==> config.mk <==
export PLATFORM = asap7
export DESIGN_NAME = rns_mod_add_stage
export DESIGN_NICKNAME = d
export VERILOG_FILES = /design/src/rtl/rns_mod_add_stage.sv
export SDC_FILE = /design/constraint.sdc
export NUM_CORES = 1
export LEC_CHECK = 0
export BUFFER_PORTS_ARGS = -buffer_cell BUFx2_ASAP7_75t_R
export CAP_MARGIN = 20
export CORE_MARGIN = 2
export CORE_UTILIZATION = 54
export CORNER = WC
export DETAILED_ROUTE_END_ITERATION = 8
export HOLD_SLACK_MARGIN = 15.0
export PLACE_DENSITY = 0.79
export SETUP_SLACK_MARGIN = 10.0
export SYNTH_ARGS = -nofsm -noshare
export SYNTH_HDL_FRONTEND = slang
export SYNTH_SLANG_ARGS = --single-unit
==> constraint.sdc <==
# times in ps, capacitances in fF
create_clock -name clk -period 460 [get_ports clk]
set_input_delay 0 -clock clk [delete_from_list [all_inputs] [get_ports clk]]
set_output_delay 0 -clock clk [all_outputs]
set_load 1 [all_outputs]
==> src/rtl/rns_mod_add_stage.sv <==
// rns_mod_add_stage: two-stage modulo-MODULUS adder front end for one 4-bit RNS channel.
// S1 registers the operand pair; S2 registers the raw sum, the modulus-corrected sum
// and the mux select, so the downstream 2:1 mux yields (x + opnd) mod MODULUS.
// Optional feature macro: RNS_MOD_ADD_ACC_EN builds the running accumulator.
module rns_mod_add_stage #(
   parameter int MODULUS = 13
) (
   input  logic       clk,
   input  logic       rst_n,
   input  logic       in_valid,
   output logic       in_ready,
   input  logic [3:0] x,
   input  logic [3:0] y,
   input  logic       acc_mode,
   input  logic       acc_clr,
   output logic       out_valid,
   input  logic       out_ready,
   output logic [3:0] cand_a,
   output logic [3:0] cand_b,
   output logic       sel,
   output logic       err
);

   localparam logic [4:0] MOD5 = 5'(MODULUS);

   // Stage registers
   logic       s1_valid_q, s1_valid_d;
   logic [3:0] s1_x_q, s1_x_d;
   logic [3:0] s1_y_q, s1_y_d;
   logic       out_valid_q, out_valid_d;
   logic [3:0] cand_a_q, cand_a_d;
   logic [3:0] cand_b_q, cand_b_d;
   logic       sel_q, sel_d;
   logic       err_q, err_d;

   // Combinational datapath and handshake
   logic       s1_load;
   logic       s2_load;
   logic       mode_eff;
   logic [3:0] opnd;
   logic [4:0] sum;
   logic [4:0] diff;
   logic       sum_ge;
   logic       x_bad;
   logic       y_bad;

`ifdef RNS_MOD_ADD_ACC_EN
   logic       s1_acc_q, s1_acc_d;
   logic [3:0] acc_q, acc_d;
   logic [3:0] acc_eff;

   // Accumulate-mode operand selection: acc_clr forces a zero operand this cycle
   always_comb begin
      acc_eff  = acc_clr ? 4'd0 : acc_q;
      opnd     = s1_acc_q ? acc_eff : s1_y_q;
      mode_eff = acc_mode;
   end
`else
   logic unused_acc_ports;
   assign unused_acc_ports = &{1'b0, acc_mode, acc_clr};

   // Without the accumulator the second operand is always y and y is always range-checked
   always_comb begin
      opnd     = s1_y_q;
      mode_eff = 1'b0;
   end
`endif

   // Handshake: S2 refills when empty or draining; S1 accepts when empty or moving on
   always_comb begin
      s2_load  = s1_valid_q & (~out_valid_q | out_ready);
      in_ready = ~s1_valid_q | s2_load;
      s1_load  = in_valid & in_ready;
   end

   // S2 arithmetic: 5-bit raw sum, wrapped difference and correction select
   always_comb begin
      sum    = {1'b0, s1_x_q} + {1'b0, opnd};
      diff   = sum - MOD5;
      sum_ge = (sum >= MOD5);
      x_bad  = ({1'b0, x} >= MOD5);
      y_bad  = ({1'b0, y} >= MOD5) & ~mode_eff;
   end

   // Next-state for S1, S2 and the sticky error flag
   always_comb begin
      s1_valid_d  = s1_valid_q;
      s1_x_d      = s1_x_q;
      s1_y_d      = s1_y_q;
      out_valid_d = out_valid_q;
      cand_a_d    = cand_a_q;
      cand_b_d    = cand_b_q;
      sel_d       = sel_q;
      err_d       = err_q;

      if (s1_load) begin
         s1_valid_d = 1'b1;
         s1_x_d     = x;
         s1_y_d     = y;
      end else if (s2_load) begin
         s1_valid_d = 1'b0;
      end else begin
         s1_valid_d = s1_valid_q;
      end

      if (s2_load) begin
         out_valid_d = 1'b1;
         cand_a_d    = sum[3:0];
         cand_b_d    = diff[3:0];
         sel_d       = sum_ge;
      end else if (out_ready) begin
         out_valid_d = 1'b0;
      end else begin
         out_valid_d = out_valid_q;
      end

      if (s1_load && (x_bad || y_bad)) begin
         err_d = 1'b1;
      end else begin
         err_d = err_q;
      end
   end

`ifdef RNS_MOD_ADD_ACC_EN
   // Accumulator and captured mode: result folds back on the same edge S2 loads
   always_comb begin
      s1_acc_d = s1_acc_q;
      acc_d    = acc_q;
      if (s1_load) begin
         s1_acc_d = acc_mode;
      end else begin
         s1_acc_d = s1_acc_q;
      end
      if (s2_load && s1_acc_q) begin
         acc_d = sum_ge ? diff[3:0] : sum[3:0];
      end else if (acc_clr) begin
         acc_d = 4'd0;
      end else begin
         acc_d = acc_q;
      end
   end

   // Accumulator state register
   always_ff @(posedge clk) begin
      if (!rst_n) begin
         s1_acc_q <= 1'b0;
         acc_q    <= 4'd0;
      end else begin
         s1_acc_q <= s1_acc_d;
         acc_q    <= acc_d;
      end
   end
`endif

   // Pipeline and flag registers with synchronous active-low reset
   always_ff @(posedge clk) begin
      if (!rst_n) begin
         s1_valid_q  <= 1'b0;
         s1_x_q      <= 4'd0;
         s1_y_q      <= 4'd0;
         out_valid_q <= 1'b0;
         cand_a_q    <= 4'd0;
         cand_b_q    <= 4'd0;
         sel_q       <= 1'b0;
         err_q       <= 1'b0;
      end else begin
         s1_valid_q  <= s1_valid_d;
         s1_x_q      <= s1_x_d;
         s1_y_q      <= s1_y_d;
         out_valid_q <= out_valid_d;
         cand_a_q    <= cand_a_d;
         cand_b_q    <= cand_b_d;
         sel_q       <= sel_d;
         err_q       <= err_d;
      end
   end

   assign out_valid = out_valid_q;
   assign cand_a    = cand_a_q;
   assign cand_b    = cand_b_q;
   assign sel       = sel_q;
   assign err       = err_q;

endmodule

==> results by group, run 1 <==
Floorplanning
  – Die H: around 9.3 um
  – Die X: 9.34 um
  – IO Count: 26
  – Die area: 87.3 um2
  – # rows: 19
  – Initial Utilization: 56.8%
  – CORE AREA: 27.1 um2

GRT
  – Global-route wire length before repair: 440 um
  – Largest net degree at the start of global routing: 18
  – GRT Residual Overflow: 0
  – Total Routing Usage GR: roughly 3.8%
  – Vias in the first global route: 1032

Yosys
  – Mapped Cells: 115
  – Syn Area/Cell: between 0.1 and 0.15 um2
  – Largest cells by area after synthesis: DFFHQNx1, OA211x2, NAND2x1, OA21x2, BUFx2
  – Library cells used by synthesis: 25
  – Proportion of netlist area held by the largest area contributor: 37.8%
  – Syn Std Cell Area: roughly 15 um2
  – Ys Warns: 1
  – FF+latch count, synth: 20
  – Synth area leader: DFFHQNx1
  – Synth Net Count: 130
  – Register area share after synthesis: between 30% and 40%

STA
  – Max-slew violations: 0
  – FMAX: roughly 2.3 GHz
  – Clock Skew: 6.75 ps
  – Post-layout min period: 430 ps
  – # setup viols final: 0
  – Hold violation count in the final report: 0
  – Final setup TNS: 0 ps
  – RSZ-0062 raised after global routing: false
  – Final period util: slightly above 90%
  – Relative slew slack: 60.9%
  – Worst hold margin: 26.9 ps
  – Tightest Pin Transition: about 130 ps

Worst setup path
  – CP Launch Type: flop
  – Crit path capture type: flop
  – WS Path Type: reg2reg
  – Critical Path RT: 506 ps
  – Worst-path maximum fanout: 3
  – CP Data Arrival Time: 475 ps

CTS
  – Root Buffer: BUFx2
  – CTS Buffer Depth: 2
  – Clock H-tree levels: 1
  – Clock Latency Late Sink: 69 ps
  – Clock sinks: 20
  – TritonCTS Buffers: 3
  – CTS tree: built
  – Post-CTS sizing: 0
  – Clock slew at reported path FFs: 53 ps

Power and ir drop
  – P per Cell Area: 4760 nW/um2
  – Leakage: 213 nW
  – Psw: 0.0242 mW
  – Clk pwr share: 19.3%
  – Seq pwr share: 52.4%
  – Logic pwr share: 28.3%
  – Sw frac: 27.2%
  – Pint: ~0.064 mW
  – Worst VDD drop: 0.00242 V

Route
  – DR vias: roughly 1.1k
  – Avg WL per Cell: 1.42 um
  – Drt drc: 0
  – DR vias/cell: 5.60
  – Post-route antenna net violation count: 0
  – Drt pass-1 iters: 2
  – Final wirelength: 268 um
  – Starting DRT DRC Count: 33

Cells and area
  – Layout Nets: between 150 and 200
  – Fillers: between 150 and 200
  – Area Overhead vs Synth: 21.0%
  – Register area: 5.83 um2
  – Multi-input gate area: 7.28 um2
  – Share of post-route cells with drive strength above 1: 60.9%
  – # diodes: 0

Min path
  – Hold WC Path Type: in2reg

Placed design
  – Detail Placement HPWL: 193 um
  – Gpl congestion: between 0.4 and 0.5
  – PortBufs: 23

Outcome
  – Status: completed

Run
  – Max Cap Viol: 0
## area by class of cell
class	count	share of cell area [%]
multi-input cells	64	39.0
flip-flops and latches	20	31.2
repair buffers	49	19.1
well taps	38	5.94
inverters	15	3.52
clock buffers	3	1.17
## logic make-up after synthesis
family	synth area share, %
AO/OA/AOI/OAI	23.4
XOR/XNOR	7.37
adder cells (fa/ha/maj)	2.17
buffers and inverters	15.0
flip-flops	37.8
AND/OR/NAND/NOR	14.2
## power groups by stage
stage	clock network, mW	logic [mW]	registers [mW]
floorplan	0	0.0208	0.0479
global placement	0	0.0222	0.0482
detailed placement	0	0.0225	0.0483
CTS	0.0171	0.0252	0.0466
global route	0.0182	0.0264	0.0468
finish	0.0172	0.0251	0.0466
## flip-flops by register name (all words and copies together) (netlist names)
register	count
err	1
cand_b	4
cand_a	4
s1_x_q	4
opnd	4
s1_valid_q	1
out_valid	1
sel	1
## Yosys cell counts (all sizes together)
cell     n
OA222    1
AOI21    1
INV     15
OA21     8
BUF     16
XOR2     2
NOR2     3
OA211   17
AND3     1
AO21     2
XNOR2    5
OR2      5
NAND2   11
AND2     1
DFFHQN  20
OR3      3
MAJ      1
AOI211   2
FA       1
## per-stage QoR
step                instance area (um2)  worst slack, ps  power [mW]  instances  utilization (%)
detailed placement                 16.7             37.3      0.0708        162             61.5
global placement                   16.7             46.9      0.0704        162             61.5
global route                       18.7             20.3      0.0914        189             68.7
CTS                                18.7             28.7      0.0889        189             68.7
finish                             18.7             30.3      0.0889        189             68.7
floorplan                          15.4             33.7      0.0687        115                -
## final timing paths
check / from / endpoint / slack [ps] / depth (start not counted)
max: opnd[0]$_SDFFE_PN0P_ / cand_b[3]$_SDFFE_PN0P_ / 30 / 7
min: y[2] / opnd[2]$_SDFFE_PN0P_ / 27 / 4
max reg2reg: opnd[0]$_SDFFE_PN0P_ / cand_b[3]$_SDFFE_PN0P_ / 30 / 7
min reg2reg: sel$_SDFFE_PN0P_ / sel$_SDFFE_PN0P_ / 86 / 1
## routing by layer
| metal | routed length (um) | GRT usage [%] | vias to the layer above |
|---|---|---|---|
| M7 | 0 | 0 | - |
| M6 | 0 | 0 | 0 |
| M5 | 14 | 2.01 | 0 |
| M4 | 27 | 2.31 | 14 |
| M3 | 127 | 7.52 | 49 |
| M2 | 98 | 6.81 | 554 |
| M1 | - | - | 441 |
## cell usage in the layout, fill, tap and decap left out
master    count
NAND2x2       1
OA21x2        8
AOI211x1      2
AND3x1        1
NAND2x1      10
AO21x1        2
BUFx2        52
AOI21x1       1
XOR2x2        2
NOR2x1        3
FAx1          1
OA222x2       1
XNOR2x1       1
AND2x2        1
OR2x4         1
MAJx2         1
XNOR2x2       4
OR2x2         4
OR3x1         3
DFFHQNx1     20
OA211x2      17
INVx1        15
## timing repair
action	CTS	global route
endpoints found under the hold margin	15	0
setup buffers	0	0
hold buffers	24	0
## critical path, stage by stage, from the launching register on
cell and delay, ps:
DFFHQNx1 89, OR2x2 43, FAx1 51, XNOR2x1 49, XNOR2x2 65, NAND2x1 30
XNOR2x2 61, AOI21x1 18
Power figures use the tool's default switching activity.
==> run 2: changes to the inputs <==
--- a/config.mk
+++ b/config.mk
@@ -5,6 +5,7 @@
 export SDC_FILE = /design/constraint.sdc
 export NUM_CORES = 1
 export LEC_CHECK = 0
+export ABC_AREA = 1
 export BUFFER_PORTS_ARGS = -buffer_cell BUFx2_ASAP7_75t_R
 export CAP_MARGIN = 20
 export CORE_MARGIN = 2
@@ -13,7 +14,6 @@
 export DETAILED_ROUTE_END_ITERATION = 8
 export HOLD_SLACK_MARGIN = 15.0
 export PLACE_DENSITY = 0.79
-export SETUP_SLACK_MARGIN = 10.0
 export SYNTH_ARGS = -nofsm -noshare
 export SYNTH_HDL_FRONTEND = slang
 export SYNTH_SLANG_ARGS = --single-unit
==> run 2 against run 1 <==
- sequential power decreased by 1%
- setup slack improved by 15 ps
- register-to-register slack improved by 15 ps
- maximum frequency increased by 3.6%
- die area increased by 3.4%
- critical endpoint unchanged
- non-clock buffer count increased by 5
- sequential cell count unchanged
- worst hold slack improved by 2.3 ps
==> results by group, run 2 <==
Outcome
  – Status: completed

Route
  – Starting DRT DRC Count: 26
  – Drt pass-1 iters: 4
  – Drt drc: 0
  – Avg WL per Cell: 1.28 um
  – DR vias/cell: roughly 5.3
  – Final wirelength: approximately 280 um
  – Post-route antenna net violation count: 0
  – DR vias: 1142

Placed design
  – Post-Place Cell Area: 18.4 um2
  – PortBufs: 23
  – Detail Placement HPWL: 217 um
  – Gpl congestion: 0.539

Worst setup path
  – CP Launch Type: flop
  – Crit path capture type: flop
  – Cell family with most CP delay: flip-flops
  – Critical path buffer and inverter count: 2
  – Critical Path RT: just over 500 ps
  – Cells along the critical path: NOR2x1, INVx1, FAx1, NOR2x1, AOI21x1, INVx1, OAI21x1, NAND2x1, AOI21x1
  – Total stage count of the critical path: 9
  – Worst Reg-to-Reg Cells: 9
  – CP Data Arrival Time: 461 ps
  – WS Path Type: reg2reg
  – CP max stage cell: DFFHQNx1
  – CP peak stage delay: 95 ps
  – Worst-path maximum fanout: 3

Run
  – Max Cap Viol: 0

CTS
  – Post-CTS sizing: 0
  – Clock Latency Late Sink: ~67 ps
  – CTS tree: built
  – Clock slew at reported path FFs: 50 ps
  – CTS Buffer Depth: 2
  – Root Buffer: BUFx2
  – Clock H-tree levels: 1
  – Clock sinks: 20
  – TritonCTS Buffers: 3

STA
  – RSZ-0062 raised after global routing: false
  – Relative slew slack: 66.6%
  – Post-layout min period: 415 ps
  – FMAX: 2.41 GHz
  – Max-slew violations: 0
  – Final setup TNS: 0 ps
  – Final period util: 90.2%
  – # setup viols final: 0
  – Tightest Pin Transition: about 110 ps
  – Hold violation count in the final report: 0
  – Worst hold margin: 29.2 ps
  – Clock Skew: 6.15 ps

Power and ir drop
  – Psw: ~0.027 mW
  – Clk pwr share: 18.2%
  – Logic pwr share: roughly a third
  – Worst VDD drop: roughly 0.0028 V
  – Seq pwr share: between 50% and 60%
  – Pint: 0.0648 mW
  – P per Cell Area: 4470 nW/um2
  – Sw frac: between 20% and 30%
  – Leakage: 240 nW

GRT
  – Vias in the first global route: roughly 1.2k
  – GRT Residual Overflow: 0
  – M4 Use GR: roughly 2.3%
  – GRT M2 Usage: between 6 and 7%
  – Global routing's busiest layer: M3
  – Global-route wire length before repair: around 480 um
  – Total Routing Usage GR: 4.00%
  – GR Util M3: under 10%
  – Largest net degree at the start of global routing: 19

Yosys
  – Ys Warns: 1
  – Most common cell in the netlist: INVx1
  – Syn Std Cell Area: ~16 um2
  – Mapped Cells: about 130
  – Register area share after synthesis: 35.7%
  – Proportion of netlist area held by the largest area contributor: 35.7%
  – FF+latch count, synth: 20
  – Library cells used by synthesis: 24
  – Primary FF master, synth: DFFHQNx1
  – Syn Area/Cell: 0.123 um2
  – Top cells by instance count after synthesis: INVx1, DFFHQNx1, OA21x2
  – Asr flop ratio synth: 0%
  – Synth area leader: DFFHQNx1
  – Largest cells by area after synthesis: DFFHQNx1, OA21x2, NAND2x1, OA211x2, INVx1
  – Synth Net Count: approximately 150

Floorplanning
  – Die H: 9.50 um
  – Die X: 9.50 um
  – Die area: 90.3 um2
  – Initial Utilization: between 50% and 60%
  – CORE AREA: ~28 um2
  – # rows: 19
  – IO Count: 26

Cells and area
  – Share of post-route cells with drive strength above 1: between 50 and 60%
  – Most frequent cells in the layout: BUFx2, INVx1, DFFHQNx1
  – Finished Cell Area: 20.6 um2
  – Layout Nets: 195
  – Final core utilization: 74.3%
  – Area Overhead vs Synth: 25.8%
  – # diodes: 0
  – Commonest non-fill, non-tap cell in the layout: BUFx2

Min path
  – Hold depth: 4
  – Hold WC Path Type: in2reg
## run 2: cell types whose count changed in the layout (fill, tap and decap cells not counted), moves of 2 or more
cell,previous run,this run
AOI211x1,2,0
AOI21x1,1,7
BUFx2,52,57
INVx1,15,23
NAND2x1,10,15
NOR2x1,3,8
OA211x2,17,9
OA21x2,8,17
OAI21x1,0,4
OR2x2,4,0
XNOR2x2,4,2
## run 2: final timing paths
kind | to | slack [ps] | from
setup reg to reg | cand_b[3]$_SDFFE_PN0P_ | 45 | s1_x_q[0]$_SDFFE_PN0P_
hold / removal | opnd[0]$_SDFFE_PN0P_ | 29 | y[0]
hold reg to reg | sel$_SDFFE_PN0P_ | 98 | sel$_SDFFE_PN0P_
setup / recovery | cand_b[3]$_SDFFE_PN0P_ | 45 | s1_x_q[0]$_SDFFE_PN0P_
## run 2: metal layers
layer  routed length, um  vias to the layer above
M2                    97                      586
M1                     -                      508
M4                    24                       14
M5                     7                        0
M7                     0                        -
M3                   148                       34
M6                     0                        0
## run 2: cell families (layout without fill, tap and decap cells)
| group | count (synthesis) | after routing | synth area share (%) |
|---|---|---|---|
| AOI/OAI and AO/OA | 42 | 42 | 28.6 |
| xor gates and xnor gates | 5 | 5 | 4.90 |
| adders and majority gates | 1 | 1 | 1.25 |
| buffers and inverters | 36 | 81 | 13.0 |
| DFF | 20 | 20 | 35.7 |
| and+or+nand+nor | 29 | 29 | 16.6 |
## run 2: what timing repair did
item                                   CTS  global route
setup endpoints to repair                0             1
endpoints found under the hold margin   17             0
setup buffers                            0             1
hold buffers                            26             0
## run 2: worst min-delay path, stage by stage
cell     delay (ps)
BUFx2            23
BUFx2            28
BUFx2            27
OA211x2          46
## run 2: power by group through the flow
stage                     clock network [mW]  registers [mW]  logic [mW]
after floorplan                            0          0.0476      0.0225
after global placement                     0          0.0477      0.0258
after detailed placement                   0          0.0477      0.0261
after CTS                             0.0172          0.0460      0.0291
after global routing                  0.0186          0.0462      0.0309
final                                 0.0168          0.0460      0.0292
## run 2: metrics by stage
stage               cells  worst slack [ps]  total power [mW]
floorplan             133              16.3            0.0701
global placement      186              33.5            0.0735
detailed placement    186              23.6            0.0738
CTS                   215              16.0            0.0924
global route          216              23.3            0.0957
finish                216              45.0            0.0920
## run 2: layout make-up
type	count	area, um2
multi-input cells	77	8.40
fillers	147	7.12
flip-flops and latches	20	5.83
repair buffers	54	3.94
well taps	38	1.11
inverters	24	1.09
clock buffers	3	0.219
==> run 3: changes to the inputs <==
--- a/config.mk
+++ b/config.mk
@@ -8,7 +8,7 @@
 export ABC_AREA = 1
 export BUFFER_PORTS_ARGS = -buffer_cell BUFx2_ASAP7_75t_R
 export CAP_MARGIN = 20
-export CORE_MARGIN = 2
+export CORE_MARGIN = 1.2
 export CORE_UTILIZATION = 54
 export CORNER = WC
 export DETAILED_ROUTE_END_ITERATION = 8
==> constraint.sdc (replaced) <==
# times in ps, capacitances in fF
create_clock -name clk -period 460 [get_ports clk]
set_input_delay 92 -clock clk [delete_from_list [all_inputs] [get_ports clk]]
set_output_delay 92 -clock clk [all_outputs]
set_load 1 [all_outputs]
==> run 3 against run 2 <==
- sequential power hardly changed
- routed wire length is 17% lower
- maximum frequency is 0.76% lower
- combinational power is 8.6% lower
- design area is 8.2% lower
- clock power is 24% higher
- sequential share of layout area is 2.5 points higher
- first-iteration DRC count is 65% lower
- sequential cell count stayed put
- critical path depth stayed put
==> results by group, run 3 (same netlist as run 2, synthesis figures left out) <==
STA
  – Final period util: 90.9%
  – Post-layout min period: 418 ps
  – Hold violation count in the final report: 0
  – Worst Setup Slack, final: 41.8 ps
  – Max-slew violations: 0
  – Tightest Pin Transition: roughly 110 ps
  – # setup viols final: 0
  – Final setup TNS: 0 ps
  – RSZ-0062 raised after global routing: false
  – Worst hold margin: 56.4 ps
  – Relative slew slack: about 66%
  – FMAX: between 2 and 2.5 GHz
  – Clock Skew: 6.36 ps

Worst setup path
  – Reg2reg end: cand_b[3]$_SDFFE_PN0P_
  – R2r setup slk: 42 ps
  – Critical Path RT: 507 ps
  – CP Data Arrival Time: roughly 470 ps
  – Worst Reg-to-Reg Cells: 9
  – WS Path Type: reg2reg
  – CP Launch Type: flop
  – Worst-path maximum fanout: 3
  – Crit path capture type: flop
  – FF-to-FF Start: opnd[0]$_SDFFE_PN0P_

Cells and area
  – Multi-input gate area: 8.40 um2
  – # diodes: 0
  – Fillers: 157
  – Area Overhead vs Synth: 15.5%
  – Share of post-route cells with drive strength above 1: 44.8%
  – Register area: ~6 um2
  – Finished Cell Area: 18.9 um2
  – Final std cells w/o fill: 192
  – Layout Nets: 170
  – Commonest non-fill, non-tap cell in the layout: BUFx2
  – Final core utilization: between 60% and 70%
  – Most frequent cells in the layout: BUFx2, INVx1, DFFHQNx1

CTS
  – CTS Buffer Depth: 2
  – CTS tree: built
  – TritonCTS Buffers: 3
  – Clock slew at reported path FFs: 55 ps
  – Clock H-tree levels: 1
  – Clock sinks: 20
  – Clock Latency Late Sink: 69 ps
  – # hold bufs at CTS: 0
  – Root Buffer: BUFx2

GRT
  – GRT Residual Overflow: 0
  – Total Routing Usage GR: 5.09%
  – Global-route wire length before repair: between 400 and 500 um
  – Largest net degree at the start of global routing: 19
  – Vias in the first global route: 1012

Route
  – Wl on M2: 85 um
  – DR vias/cell: 5.43
  – DR vias: 1043
  – WL M3: 111 um
  – Drt pass-1 iters: 2
  – Starting DRT DRC Count: 9
  – Final wirelength: 230 um
  – Drt drc: 0
  – Top Layer Used: M5
  – Post-route antenna net violation count: 0
  – Avg WL per Cell: 1.20 um
  – Routed M4 length: 24 um

Floorplanning
  – # rows: 19
  – Die H: 7.90 um
  – CORE AREA: 28.0 um2
  – Initial Utilization: 58.5%
  – Die X: 7.90 um
  – Die area: 62.5 um2
  – IO Count: 26

Min path
  – Hold Startpoint: in_valid
  – WHS Endpoint: s1_valid_q$_SDFFE_PN0P_
  – Hold WC Path Type: in2reg
  – Hold depth: 2

Power and ir drop
  – Leakage: 218 nW
  – Worst VDD drop: 0.00268 V
  – Design Power: ~0.093 mW
  – P per Cell Area: 4950 nW/um2

Placed design
  – Placed Instances: 186
  – PortBufs: 23
  – Gpl congestion: 0.474
  – Detail Placement HPWL: between 150 and 200 um
  – Post-Place Cell Area: about 18 um2
  – Pre-CTS WS: roughly 20 ps

Outcome
  – Status: completed

Run
  – Max Cap Viol: 0
[run 3: report_power, final]
group	switching [mW]	internal, mW
registers	0.00204	0.0439
clock network	0.0124	0.00833
logic	0.0127	0.0138
[run 3: how the worst max path moves through the flow]
| stage | startpoint | depth (start not counted) | slack [ps] | endpoint |
|---|---|---|---|---|
| after floorplan | opnd[0]$_SDFFE_PN0P_ | 9 | 16 | cand_b[3]$_SDFFE_PN0P_ |
| after global placement | opnd[0]$_SDFFE_PN0P_ | 9 | 32 | cand_b[3]$_SDFFE_PN0P_ |
| after detailed placement | opnd[0]$_SDFFE_PN0P_ | 9 | 20 | cand_b[3]$_SDFFE_PN0P_ |
| after CTS | opnd[0]$_SDFFE_PN0P_ | 9 | 12 | cand_b[3]$_SDFFE_PN0P_ |
| after global routing | opnd[0]$_SDFFE_PN0P_ | 10 | 19 | cand_b[3]$_SDFFE_PN0P_ |
| final | opnd[0]$_SDFFE_PN0P_ | 9 | 42 | cand_b[3]$_SDFFE_PN0P_ |
[run 3: repair_timing]
action	4_1_cts	5_1_grt
resized for setup	0	0
endpoints found under the setup margin	0	1
setup buffers	0	2
[run 3: worst max-delay path: stages (launching register included)]
cell and delay [ps]:
DFFHQNx1 94, NOR2x1 29, INVx1 25, FAx1 97, BUFx3 39, NOR2x1 26, AOI21x1 25, OAI21x1 22
NAND2x1 20, AOI21x1 18
[run 3: cell type report]
type	instances	area share [%]
Clock buffer	4	1.77
Inverter	24	5.79
Multi-Input combinational cell	77	44.4
Sequential cell	20	30.9
Tap cell	38	5.86
Timing Repair Buffer	29	11.3
[run 3: per-layer routing]
metal,global-route usage [%],vias to the layer above
M1,-,460
M2,9.95,536
M3,10.3,36
M4,2.60,11
M5,2.03,0
M6,0,0
M7,0,-
